==> src/rtl/phrase_vram_writer.sv <==
// phrase_vram_writer: walks the NUM_CH x ROWS phrase table row-major, expands
// each 16-bit entry into eight ASCII cells ("C#5 45 2") and writes them to
// text VRAM as four packed 32-bit words over a stall-able write port.
// Optional feature macro: PHRASE_CURSOR_EN (cursor highlight via IV bits).
module phrase_vram_writer #(
  parameter int unsigned NUM_CH     = 4,
  parameter int unsigned ROWS       = 16,
  parameter int unsigned VRAM_AW    = 11,
  parameter int unsigned BASE_ADDR  = 0,
  parameter int unsigned ROW_STRIDE = 40,
  parameter logic [3:0]  FGD_IDX    = 4'hF,
  parameter logic [3:0]  BKG_IDX    = 4'h0,
  localparam int unsigned PH_AW     = (NUM_CH * ROWS > 1) ? $clog2(NUM_CH * ROWS) : 1
) (
  input  logic               clk,
  input  logic               reset,
  input  logic               start,
  output logic               busy,
  output logic               done,
  output logic [PH_AW-1:0]   ph_addr,
  output logic               ph_rd,
  input  logic [15:0]        ph_data,
  output logic [VRAM_AW-1:0] vram_addr,
  output logic [31:0]        vram_wdata,
  output logic               vram_we,
  input  logic               vram_ready
`ifdef PHRASE_CURSOR_EN
  ,
  input  logic [PH_AW-1:0]   cursor_ch,
  input  logic [PH_AW-1:0]   cursor_row,
  input  logic [1:0]         cursor_sel
`endif
);

  localparam int unsigned ROW_W = (ROWS > 1) ? $clog2(ROWS) : 1;
  localparam int unsigned CH_W  = (NUM_CH > 1) ? $clog2(NUM_CH) : 1;

  localparam logic [2:0] S_IDLE  = 3'd0;
  localparam logic [2:0] S_FETCH = 3'd1;
  localparam logic [2:0] S_WAIT  = 3'd2;
  localparam logic [2:0] S_EMIT  = 3'd3;
  localparam logic [2:0] S_DONE  = 3'd4;

  localparam logic [6:0] CH_DASH  = 7'h2D;
  localparam logic [6:0] CH_SHARP = 7'h23;
  localparam logic [6:0] CH_SPACE = 7'h20;
  localparam logic [6:0] CH_ZERO  = 7'h30;

  logic [2:0]       state_q, state_d;
  logic [ROW_W-1:0] row_q, row_d;
  logic [CH_W-1:0]  ch_q, ch_d;
  logic [1:0]       k_q, k_d;
  logic             pend_q, pend_d;
  logic [7:0][6:0]  code_q, code_d;
  logic [7:0]       iv_q, iv_d;

  logic             last_row;
  logic             last_ch;
  logic             accept;
  logic [15:0]      cell_lo;
  logic [15:0]      cell_hi;

  // Expand one phrase entry into its eight display codes, left cell first:
  // letter, sharp, octave, ' ', vol tens, vol ones, ' ', instrument.
  function automatic logic [7:0][6:0] decode_entry(input logic [15:0] e);
    logic [7:0]      note;
    logic [5:0]      vol;
    logic [1:0]      inst;
    logic [3:0]      oct;
    logic [3:0]      idx;
    logic [2:0]      tens;
    logic [3:0]      ones;
    logic [6:0]      letter;
    logic [6:0]      sharp;
    logic [6:0]      octc;
    logic [7:0][6:0] r;
    note = e[15:8];
    vol  = e[7:2];
    inst = e[1:0];
    oct  = 4'(note / 8'd12);
    idx  = 4'(note % 8'd12);
    tens = 3'(vol / 6'd10);
    ones = 4'(vol % 6'd10);
    case (idx)
      4'd0, 4'd1:  letter = 7'h43;  // C
      4'd2, 4'd3:  letter = 7'h44;  // D
      4'd4:        letter = 7'h45;  // E
      4'd5, 4'd6:  letter = 7'h46;  // F
      4'd7, 4'd8:  letter = 7'h47;  // G
      4'd9, 4'd10: letter = 7'h41;  // A
      default:     letter = 7'h42;  // B
    endcase
    case (idx)
      4'd1, 4'd3, 4'd6, 4'd8, 4'd10: sharp = CH_SHARP;
      default:                       sharp = CH_DASH;
    endcase
    octc = CH_ZERO + {3'b000, oct};
    // Notes 108 and above mark an empty slot: blank the pitch cells only.
    if (note >= 8'd108) begin
      letter = CH_DASH;
      sharp  = CH_DASH;
      octc   = CH_DASH;
    end
    r[0] = letter;
    r[1] = sharp;
    r[2] = octc;
    r[3] = CH_SPACE;
    r[4] = CH_ZERO + {4'b0000, tens};
    r[5] = CH_ZERO + {3'b000, ones};
    r[6] = CH_SPACE;
    r[7] = CH_ZERO + {5'b00000, inst};
    return r;
  endfunction

  assign last_row = (row_q == ROW_W'(ROWS - 1));
  assign last_ch  = (ch_q == CH_W'(NUM_CH - 1));
  assign accept   = (state_q == S_EMIT) && vram_ready;

  // Next-state logic: scan sequencing, counter advance and restart bookkeeping.
  always_comb begin
    state_d = state_q;
    row_d   = row_q;
    ch_d    = ch_q;
    k_d     = k_q;
    pend_d  = pend_q;
    code_d  = code_q;
    iv_d    = iv_q;
    case (state_q)
      S_IDLE: begin
        if (start) begin
          state_d = S_FETCH;
          row_d   = '0;
          ch_d    = '0;
          pend_d  = 1'b0;
        end
      end
      S_FETCH: begin
        state_d = S_WAIT;
      end
      S_WAIT: begin
        state_d = S_EMIT;
        k_d     = '0;
        code_d  = decode_entry(ph_data);
        iv_d    = '0;
`ifdef PHRASE_CURSOR_EN
        if ((cursor_ch == PH_AW'(ch_q)) && (cursor_row == PH_AW'(row_q))) begin
          case (cursor_sel)
            2'b00:   iv_d = 8'b0000_0011;
            2'b01:   iv_d = 8'b0000_0100;
            2'b10:   iv_d = 8'b0011_0000;
            default: iv_d = 8'b1000_0000;
          endcase
        end
`endif
      end
      S_EMIT: begin
        if (accept) begin
          if (k_q == 2'd3) begin
            k_d = '0;
            if (last_ch) begin
              ch_d  = '0;
              row_d = last_row ? '0 : row_q + 1'b1;
            end else begin
              ch_d = ch_q + 1'b1;
            end
            state_d = (last_row && last_ch) ? S_DONE : S_FETCH;
          end else begin
            k_d = k_q + 1'b1;
          end
        end
      end
      S_DONE: begin
        // A start seen during the scan, or arriving right now, chains a new
        // pass without passing through IDLE.
        if (pend_q || start) begin
          state_d = S_FETCH;
          row_d   = '0;
          ch_d    = '0;
          pend_d  = 1'b0;
        end else begin
          state_d = S_IDLE;
        end
      end
      default: begin
        state_d = S_IDLE;
      end
    endcase
    if (start && (state_q != S_IDLE) && (state_q != S_DONE)) begin
      pend_d = 1'b1;
    end
  end

  // State and datapath registers with asynchronous reset.
  always_ff @(posedge clk or posedge reset) begin
    if (reset) begin
      state_q <= S_IDLE;
      row_q   <= '0;
      ch_q    <= '0;
      k_q     <= '0;
      pend_q  <= 1'b0;
      code_q  <= '0;
      iv_q    <= '0;
    end else begin
      state_q <= state_d;
      row_q   <= row_d;
      ch_q    <= ch_d;
      k_q     <= k_d;
      pend_q  <= pend_d;
      code_q  <= code_d;
      iv_q    <= iv_d;
    end
  end

  // Word assembly: current k selects a cell pair; outputs are forced to zero
  // outside EMIT so the port is quiet (and zero right after reset).
  always_comb begin
    cell_lo    = {iv_q[{k_q, 1'b0}], code_q[{k_q, 1'b0}], FGD_IDX, BKG_IDX};
    cell_hi    = {iv_q[{k_q, 1'b1}], code_q[{k_q, 1'b1}], FGD_IDX, BKG_IDX};
    vram_we    = (state_q == S_EMIT);
    vram_wdata = '0;
    vram_addr  = '0;
    if (state_q == S_EMIT) begin
      vram_wdata = {cell_hi, cell_lo};
      vram_addr  = VRAM_AW'(BASE_ADDR + 32'(row_q) * ROW_STRIDE
                            + 32'(ch_q) * 32'd4 + 32'(k_q));
    end
  end

  // Status and phrase-read outputs decoded from the state register.
  always_comb begin
    busy    = (state_q != S_IDLE);
    done    = (state_q == S_DONE);
    ph_rd   = (state_q == S_FETCH);
    ph_addr = PH_AW'(32'(ch_q) * ROWS + 32'(row_q));
  end

endmodule
==> config.mk <==
export PLATFORM = asap7
export DESIGN_NAME = phrase_vram_writer
export DESIGN_NICKNAME = d
export VERILOG_FILES = /design/src/rtl/phrase_vram_writer.sv
export SDC_FILE = /design/constraint.sdc
export NUM_CORES = 1
export LEC_CHECK = 0
export BUFFER_PORTS_ARGS = -buffer_cell BUFx2_ASAP7_75t_R
export CORE_ASPECT_RATIO = 0.6
export CORE_UTILIZATION = 57
export CORNER = TC
export CTS_BUF_LIST = BUFx8_ASAP7_75t_R
export DETAILED_ROUTE_END_ITERATION = 7
export PLACE_DENSITY = 0.95
export SYNTH_ARGS = -nofsm -noshare
export SYNTH_HDL_FRONTEND = slang
export SYNTH_SLANG_ARGS = --single-unit
==> constraint.sdc <==
# times in ps, capacitances in fF
create_clock -name clk -period 460 [get_ports clk]
set_clock_uncertainty 20 [all_clocks]
set_input_delay 69 -clock clk [delete_from_list [all_inputs] [get_ports clk]]
set_output_delay 69 -clock clk [all_outputs]
set_load 2 [all_outputs]
==> results of run 1 <==
==> cell families after synthesis <==
| family | share of synthesized area |
|---|---|
| AO/OA/AOI/OAI | 0.260 |
| XOR/XNOR | 0.0385 |
| adder cells (fa/ha/maj) | 0.0160 |
| buffers and inverters | 0.126 |
| flip-flops | 0.298 |
| other | 0.00208 |
| AND/OR/NAND/NOR | 0.260 |
==> sequential cells by signal, summed over array words and instances (netlist names) <==
name     count
ch_q         2
k_q          2
pend_q       1
code_q      21
state_q      3
row_q        4
==> power breakdown <==
part           internal, mW  switching [mW]  leakage (nW)
Sequential            0.130          0.0383          5.87
Combinational         0.181           0.187          27.9
Clock                0.0519          0.0301          1.72
Total                 0.363           0.256          35.5
==> routing by layer <==
metal,up-vias,part of all wire
M1,1271,-
M2,1775,0.33
M3,309,0.48
M4,47,0.15
M5,0,0.042
M6,0,0
M7,-,0
==> stage by stage <==
step / area (sq um) / utilization
after global routing: 47.9 / 0.671
after global placement: 46.6 / 0.653
after CTS: 47.9 / 0.671
final: 47.9 / 0.671
after detailed placement: 46.6 / 0.653
after floorplan: 43.9 / -
==> path summary, 6_finish.rpt <==
path | cells after the start | slack (ps) | from | endpoint
worst max-delay path | 6 | 28 | state_q[2]$_DFFE_PP0P_ | vram_addr[4]
worst min-delay path | 2 | 17 | reset | state_q[2]$_DFFE_PP0P_
worst max register to register | 7 | 87 | k_q[1]$_DFFE_PP0P_ | row_q[3]$_DFFE_PP0P_
worst min register to register | 1 | 37 | code_q[37]$_DFFE_PP0P_ | code_q[37]$_DFFE_PP0P_
max in group asynchronous | 3 | 319 | reset | ch_q[1]$_DFFE_PP0P_
min in group clk | 2 | 25 | ph_data[1] | code_q[50]$_DFFE_PP0P_
==> worst max-delay path, stage by stage (launching register included) <==
cell and delay [ps]:
DFFASRHQNx1 80, INVx1 37, OR3x1 40, INVx1 36, BUFx3 45, AND3x1 31
BUFx2 21
==> final cells by class <==
type | instances | share of cell area
tap | 48 | 0.0292
clock buffer | 7 | 0.0256
clock inverter | 1 | 0.00122
inverter | 41 | 0.0375
timing repair buffer | 65 | 0.100
multi-input combinational | 230 | 0.504
sequential | 33 | 0.261
tie | 45 | 0.0411
==> cells in the mapped netlist <==
| cell type | count | share of area |
|---|---|---|
| AND2x2 | 21 | 0.044 |
| AND2x4 | 1 | 0.0035 |
| AND3x1 | 19 | 0.040 |
| AND4x1 | 1 | 0.0024 |
| AND4x2 | 1 | 0.0028 |
| AND5x1 | 1 | 0.0028 |
| AO211x2 | 1 | 0.0056 |
| AO21x1 | 30 | 0.062 |
| AO221x1 | 2 | 0.0069 |
| AO22x1 | 1 | 0.0031 |
| AO31x2 | 1 | 0.0056 |
| AO32x1 | 5 | 0.014 |
| AOI211x1 | 4 | 0.017 |
| AOI21x1 | 8 | 0.022 |
| BUFx2 | 35 | 0.061 |
| BUFx3 | 3 | 0.0062 |
| BUFx4f | 1 | 0.0028 |
| BUFx6f | 4 | 0.014 |
| DFFASRHQNx1 | 33 | 0.30 |
| INVx1 | 41 | 0.043 |
| MAJx2 | 4 | 0.012 |
| MAJx3 | 1 | 0.0035 |
| NAND2x1 | 23 | 0.048 |
| NAND3x1 | 2 | 0.0076 |
| NOR2x1 | 10 | 0.021 |
| OA211x2 | 11 | 0.031 |
| OA21x2 | 20 | 0.049 |
| OA221x2 | 1 | 0.0056 |
| OA22x2 | 1 | 0.0035 |
| OA31x2 | 1 | 0.0052 |
| OAI21x1 | 7 | 0.019 |
| OAI22x1 | 3 | 0.010 |
| OR2x2 | 5 | 0.010 |
| OR2x4 | 1 | 0.0028 |
| OR3x1 | 23 | 0.048 |
| OR4x1 | 8 | 0.019 |
| OR4x2 | 2 | 0.0056 |
| OR5x1 | 1 | 0.0028 |
| TIEHIx1 | 1 | 0.0010 |
| TIELOx1 | 1 | 0.0010 |
| XNOR2x1 | 1 | 0.0042 |
| XNOR2x2 | 6 | 0.023 |
| XOR2x2 | 3 | 0.011 |
==> out/results.ini, run 1 <==
[routing]
initialDrtViolationCount=78
m2_length_um=277
first_pass_iters=4
viasPerCell=7.24
wl_m4_um=131
drc=0
vias=3402
wl_per_cell_um=1.81
postRouteAntennaNets=0
routed_wl_um=852
wl_m3_um=406

[final_layout]
multi_input_area_sq_um=24.1
area_growth_pct=13.9
final_common_cell=BUFx2
layout-drive-gt1-share=0.365
fillers=343
layout_common_cells=60 x BUFx2, 41 x INVx1, 33 x DFFASRHQNx1, 33 x TIEHIx1, 30 x AO21x1
instances_no_fill=470
num_antenna_cells=0
ff_latch_area_sq_um=12.5
final_nets=441

[clock_network]
cts-htree-levels=2
cts_setup_buffers=0
clock_sinks=33
numCtsBuffers=5
cts_root_buf=BUFx8
cts_resized=0
clkTransAtPathRegs_ps=14
cts_tree=built
cts.path.max_buffers=2
postCtsHoldBufs=0
clock_latency_ps=47

[power]
power_per_cell_area_nw_per_um2=12900
leakage_nw=35.5
power_mw=0.618
ir_worst_vdd_uv=6900

[sta]
hold-worst-slack_ps=17.0
setup_viol=0
final.period_utilization=0.940
fmax_mhz=2310
slew_headroom=0.422
tightest_slew_ps=185
slew_violations=0
period_needed_ps=432
setup_tns_ps=0
rsz0062_at_grt=no
setup_ws_ps=27.8
hold_viol_final=0

[global_route]
m4_usage=0.0288
m2_usage=0.218
busiest_layer=M2
grt_pass1_wl_um=1380
grt_max_degree=25
track_usage=0.0931
use_m3=0.177
grt_pass1_vias=3051
grt_overflow=0

[worst_setup_path]
start_kind=flop
critPathCaptureType=output port
required_ps=371
crit_type=flop to output port
path_max_fanout=20
arrival_ps=343

[placed_design]
routabilityCongestion=0.591
dp.cells=462
port_buffers=60
post-place-ws_ps=83.0
dp_hpwl_um=672

[yosys]
yosysWarnings=1
ys_types=43
syn_avg_cell_area_sq_um=0.120
seq_area_frac_synth=0.298
ys_ff_latch=33
netlist_area_sq_um=42.0
synth_cells=349

[die]
die_w_um=13.1
start_util=0.589
core_area_sq_um=71.4
die_area_sq_um=113
die_y_um=8.65
ios=73
row_count=24

[outcome]
status=completed

[min_path]
min_path_type=primary input to async pin

[run]
drv_cap=0

Power figures use the tool's default switching activity.
==> inputs of run 2 (changes only) <==
- ABC_AREA: default -> 1
==> out/results.ini, run 2 <==
[clock_network]
clock_latency_ps=46
cts_setup_buffers=0
clkTransAtPathRegs_ps=14
cts_resized=0
cts_root_buf=BUFx8
cts-htree-levels=2
postCtsHoldBufs=0
numCtsBuffers=5
cts.path.max_buffers=2
clock_sinks=33
cts_tree=built

[yosys]
synth_top_area_share=0.309
synth_cells=351
ys_types=32
synth.largest_area_cell=DFFASRHQNx1
seq_area_frac_synth=0.309
ys.flop_type=DFFASRHQNx1
netlist_area_sq_um=40.5
yosysWarnings=1
synth_common_cells=61 x INVx1, 42 x NOR2x1, 33 x DFFASRHQNx1, 29 x BUFx2, 27 x AO21x1
syn_avg_cell_area_sq_um=0.116
async_reset_ff_frac=1.00
yosys-top-cells-area=DFFASRHQNx1 31%, NOR2x1 9.1%, AOI21x1 7.5%
synth_most_common_cell=INVx1
ys_ff_latch=33

[final_layout]
top_register=code_q
num_antenna_cells=0
final_common_cell=INVx1
stdcell_area_sq_um=47.6
layout-drive-gt1-share=0.281
reg.largest.list=code_q x21, row_q x4, state_q x3
final_nets=457
area_growth_pct=17.4
largest_reg_flops=21
fillers=339
layout_common_cells=62 x INVx1, 60 x BUFx2, 42 x NOR2x1
utilization=0.706

[min_path]
min_path_type=primary input to flop
min_path_cells=2

[sta]
hold_viol_final=0
setup_viol=0
hold-worst-slack_ps=24.6
fmax_mhz=2370
slew_violations=0
tightest_slew_ps=112
slew_headroom=0.650
rsz0062_at_grt=no
setup_tns_ps=0
period_needed_ps=422
setup_ws_ps=37.9
final.period_utilization=0.918

[routing]
viasPerCell=6.79
first_pass_iters=5
wl_per_cell_um=1.72
vias=3278
routed_wl_um=830
initialDrtViolationCount=80
postRouteAntennaNets=0
drc=0

[placed_design]
routabilityCongestion=0.533
post-place-ws_ps=60.7
dp_hpwl_um=674
port_buffers=60
postPlaceCellArea_sq_um=46.5

[outcome]
status=completed

[worst_setup_path]
path_max_fanout=16
critPathCaptureType=output port
arrival_ps=333
start_kind=flop
reg2reg_depth=10
crit_type=flop to output port
required_ps=371

[global_route]
grt_pass1_vias=2990
grt_max_degree=34
grt_overflow=0
grt_pass1_wl_um=1340
track_usage=0.0945

[die]
start_util=0.602
die_area_sq_um=110
row_count=23
core_area_sq_um=67.4
die_w_um=12.9
ios=73
die_y_um=8.53

[power]
power_per_cell_area_nw_per_um2=14700
ir_worst_vdd_uv=12400
leakage_nw=34.2

[run]
drv_cap=0

[run 2: changes by cell type in the layout (fill, tap and decap cells not counted), moves of 5 or more]
cell     previous run  this run
NOR2x1             10        42
AND3x1             19        13
INVx1              41        62
XNOR2x2             6         1
OAI21x1             7        20
OA21x2             20        14
OR3x1              23         8
AOI21x1             8        26
OR4x1               8         0
OA211x2            11         4
[run 2: worst paths after layout]
| path | start | to | slack (ps) |
|---|---|---|---|
| setup reg to reg | state_q[2]$_DFFE_PP0P_ | row_q[3]$_DFFE_PP0P_ | 72 |
| hold reg to reg | code_q[38]$_DFFE_PP0P_ | code_q[38]$_DFFE_PP0P_ | 38 |
| setup / recovery | state_q[2]$_DFFE_PP0P_ | vram_addr[8] | 38 |
| min in group asynchronous | reset | ch_q[1]$_DFFE_PP0P_ | 35 |
| hold / removal | ph_data[2] | code_q[35]$_DFFE_PP0P_ | 25 |
| max in group asynchronous | reset | code_q[16]$_DFFE_PP0P_ | 351 |
[run 2: kinds of logic (layout without fill, tap and decap cells)]
logic type             after synthesis  count (layout)  synth area share
AND/OR/NAND/NOR                    115             115             0.275
AO/OA/AOI/OAI                      102             102             0.271
buffers and inverters               95             138             0.128
flip-flops                          33              33             0.309
XOR/XNOR                             4               4            0.0162
other                                2              45           0.00216
[run 2: worst max-delay path: stages (launching register included)]
cell and delay, ps:
DFFASRHQNx1 78, INVx1 27, OR3x1 42, INVx1 38, BUFx6f 35, AND2x2 22, OA21x2 20, BUFx2 20
[run 2: routing by layer]
layer | routed length, um | GRT usage
M2 | 282 | 0.216
M4 | 118 | 0.0258
M6 | 0 | 0
M7 | 0 | 0
M3 | 392 | 0.190
M5 | 37 | 0.0292
[run 2: final cells by class]
cell class	instances	area [sq um]	area share
clock buffers	6	1.05	0.0220
clock inverters	1	0.0437	0.000919
inverters	65	2.92	0.0612
multi-input cells	221	22.8	0.478
flip-flops and latches	33	12.5	0.263
well taps	46	1.34	0.0282
tie cells	45	1.97	0.0413
repair buffers	66	5.02	0.105
[run 2: stage by stage]
stage / instances / total power, mW
floorplan: 394 / 0.515
global placement: 476 / 0.619
detailed placement: 476 / 0.628
CTS: 483 / 0.701
global route: 483 / 0.725
finish: 483 / 0.700
[run 2: where the power goes]
group	internal, mW	switching (mW)
combinational	0.211	0.240
clock	0.0445	0.0281
sequential	0.137	0.0395
==> inputs of run 3 (changes only) <==
- CORE_UTILIZATION: 57 -> 56
- CTS_BUF_LIST: BUFx8_ASAP7_75t_R -> BUFx8_ASAP7_75t_R BUFx16f_ASAP7_75t_R
==> out/results.ini, run 3 (synthesized netlist as in run 2, its figures left out) <==
[global_route]
busiest_layer=M2
track_usage=0.0887
grt_pass1_vias=2973
grt_pass1_wl_um=1310
m4_usage=0.0356
grt_max_degree=34
m2_usage=0.203
grt_overflow=0
use_m3=0.164

[routing]
wl_m3_um=369
first_pass_iters=4
drc=0
m2_length_um=275
wl_per_cell_um=1.65
viasPerCell=6.55
initialDrtViolationCount=52
postRouteAntennaNets=0
wl_m4_um=120
vias=3177
routed_wl_um=800

[final_layout]
layout_common_cells=64 x INVx1, 60 x BUFx2, 42 x NOR2x1
reg.largest.list=code_q x21, row_q x4, state_q x3
stdcell_area_sq_um=47.4
instances_no_fill=485
final_common_cell=INVx1
top_register=code_q
num_antenna_cells=0
area_growth_pct=16.9
largest_reg_flops=21
utilization=0.670
final_nets=456
layout-drive-gt1-share=0.277

[worst_setup_path]
crit_top_cell=INVx1
crit_type=flop to output port
path_cells=INVx1 -> OR3x1 -> INVx1 -> BUFx3 -> AO32x1 -> BUFx2
path_max_fanout=10
crit_slowest_cell=DFFASRHQNx1
critPathCaptureType=output port
start_kind=flop
path_buf_inv=4
arrival_ps=325
cp_slowest_stage_delay_ps=78
crit_family=buffers and inverters
required_ps=371

[power]
power.net_switching_mw=0.306
combPwrFrac=0.641
leakage_nw=33.5
sw_frac_of_total=0.445
p_int_mw=0.382
seqPwrFrac=0.262
power_mw=0.688
clkPwrFrac=0.097
ir_worst_vdd_uv=7650
power_per_cell_area_nw_per_um2=14500

[clock_network]
cts_tree=built
clock_latency_ps=47
clock_sinks=33
cts-htree-levels=2
cts_setup_buffers=0
cts_root_buf=BUFx8
numCtsBuffers=5
cts.path.max_buffers=2
cts_resized=0
postCtsHoldBufs=0
clkTransAtPathRegs_ps=14

[sta]
hold-worst-slack_ps=24.8
setup_viol=0
slew_violations=0
tightest_slew_ps=102
fmax_mhz=2420
setup_tns_ps=0
hold_viol_final=0
setup_ws_ps=46.1
period_needed_ps=414
rsz0062_at_grt=no
slew_headroom=0.680
final.period_utilization=0.900

[die]
ios=73
row_count=24
die_y_um=8.59
core_area_sq_um=70.7
die_w_um=13.0
die_area_sq_um=112
start_util=0.574

[min_path]
min_path_type=primary input to flop

[placed_design]
dp_hpwl_um=662
routabilityCongestion=0.552
port_buffers=60
postPlaceCellArea_sq_um=46.4
dp.cells=477
post-place-ws_ps=62.7

[outcome]
status=completed

[run]
drv_cap=0

## run 3: area by class of cell
| cell class | count | area [sq um] |
|---|---|---|
| Clock buffer | 5 | 0.875 |
| Clock inverter | 3 | 0.131 |
| Fill cell | 354 | 23.3 |
| Inverter | 65 | 2.92 |
| Multi-Input combinational cell | 221 | 22.8 |
| Sequential cell | 33 | 12.5 |
| Tap cell | 48 | 1.40 |
| Tie cell | 45 | 1.97 |
| Timing Repair Buffer | 65 | 4.81 |
## run 3: per-layer routing
| layer | part of all wire | up-vias |
|---|---|---|
| M4 | 0.15 | 51 |
| M1 | - | 1234 |
| M3 | 0.46 | 246 |
| M6 | 0 | 0 |
| M7 | 0 | - |
| M5 | 0.043 | 0 |
| M2 | 0.34 | 1646 |
## run 3: power by group through the flow
stage / Clock (mW) / Sequential (mW) / Combinational (mW)
3_5_place_dp: 0 / 0.182 / 0.440
3_3_place_gp: 0 / 0.180 / 0.434
4_1_cts: 0.0674 / 0.180 / 0.441
2_1_floorplan: 0 / 0.163 / 0.352
6_report: 0.0668 / 0.180 / 0.441
5_1_grt: 0.0698 / 0.183 / 0.461
## run 3: final timing paths
| kind | startpoint | endpoint | slack [ps] | cells after the start |
|---|---|---|---|---|
| max | state_q[2]$_DFFE_PP0P_ | vram_wdata[26] | 46 | 6 |
| max in group asynchronous | reset | code_q[38]$_DFFE_PP0P_ | 355 | 3 |
| min | ph_data[2] | code_q[35]$_DFFE_PP0P_ | 25 | 2 |
| min reg2reg | code_q[18]$_DFFE_PP0P_ | code_q[18]$_DFFE_PP0P_ | 39 | 1 |
| min in group asynchronous | reset | pend_q$_DFFE_PP0P_ | 36 | 3 |
| max reg2reg | state_q[2]$_DFFE_PP0P_ | row_q[3]$_DFFE_PP0P_ | 61 | 10 |
## run 3: worst reg2reg max path, delay by kind of cell (launching register included)
| kind | cells | stage delay (ps) |
|---|---|---|
| AOI/OAI and AO/OA | 1 | 38 |
| xor gates and xnor gates | 1 | 30 |
| buffers and inverters | 2 | 66 |
| DFF | 1 | 78 |
| and+or+nand+nor | 6 | 150 |
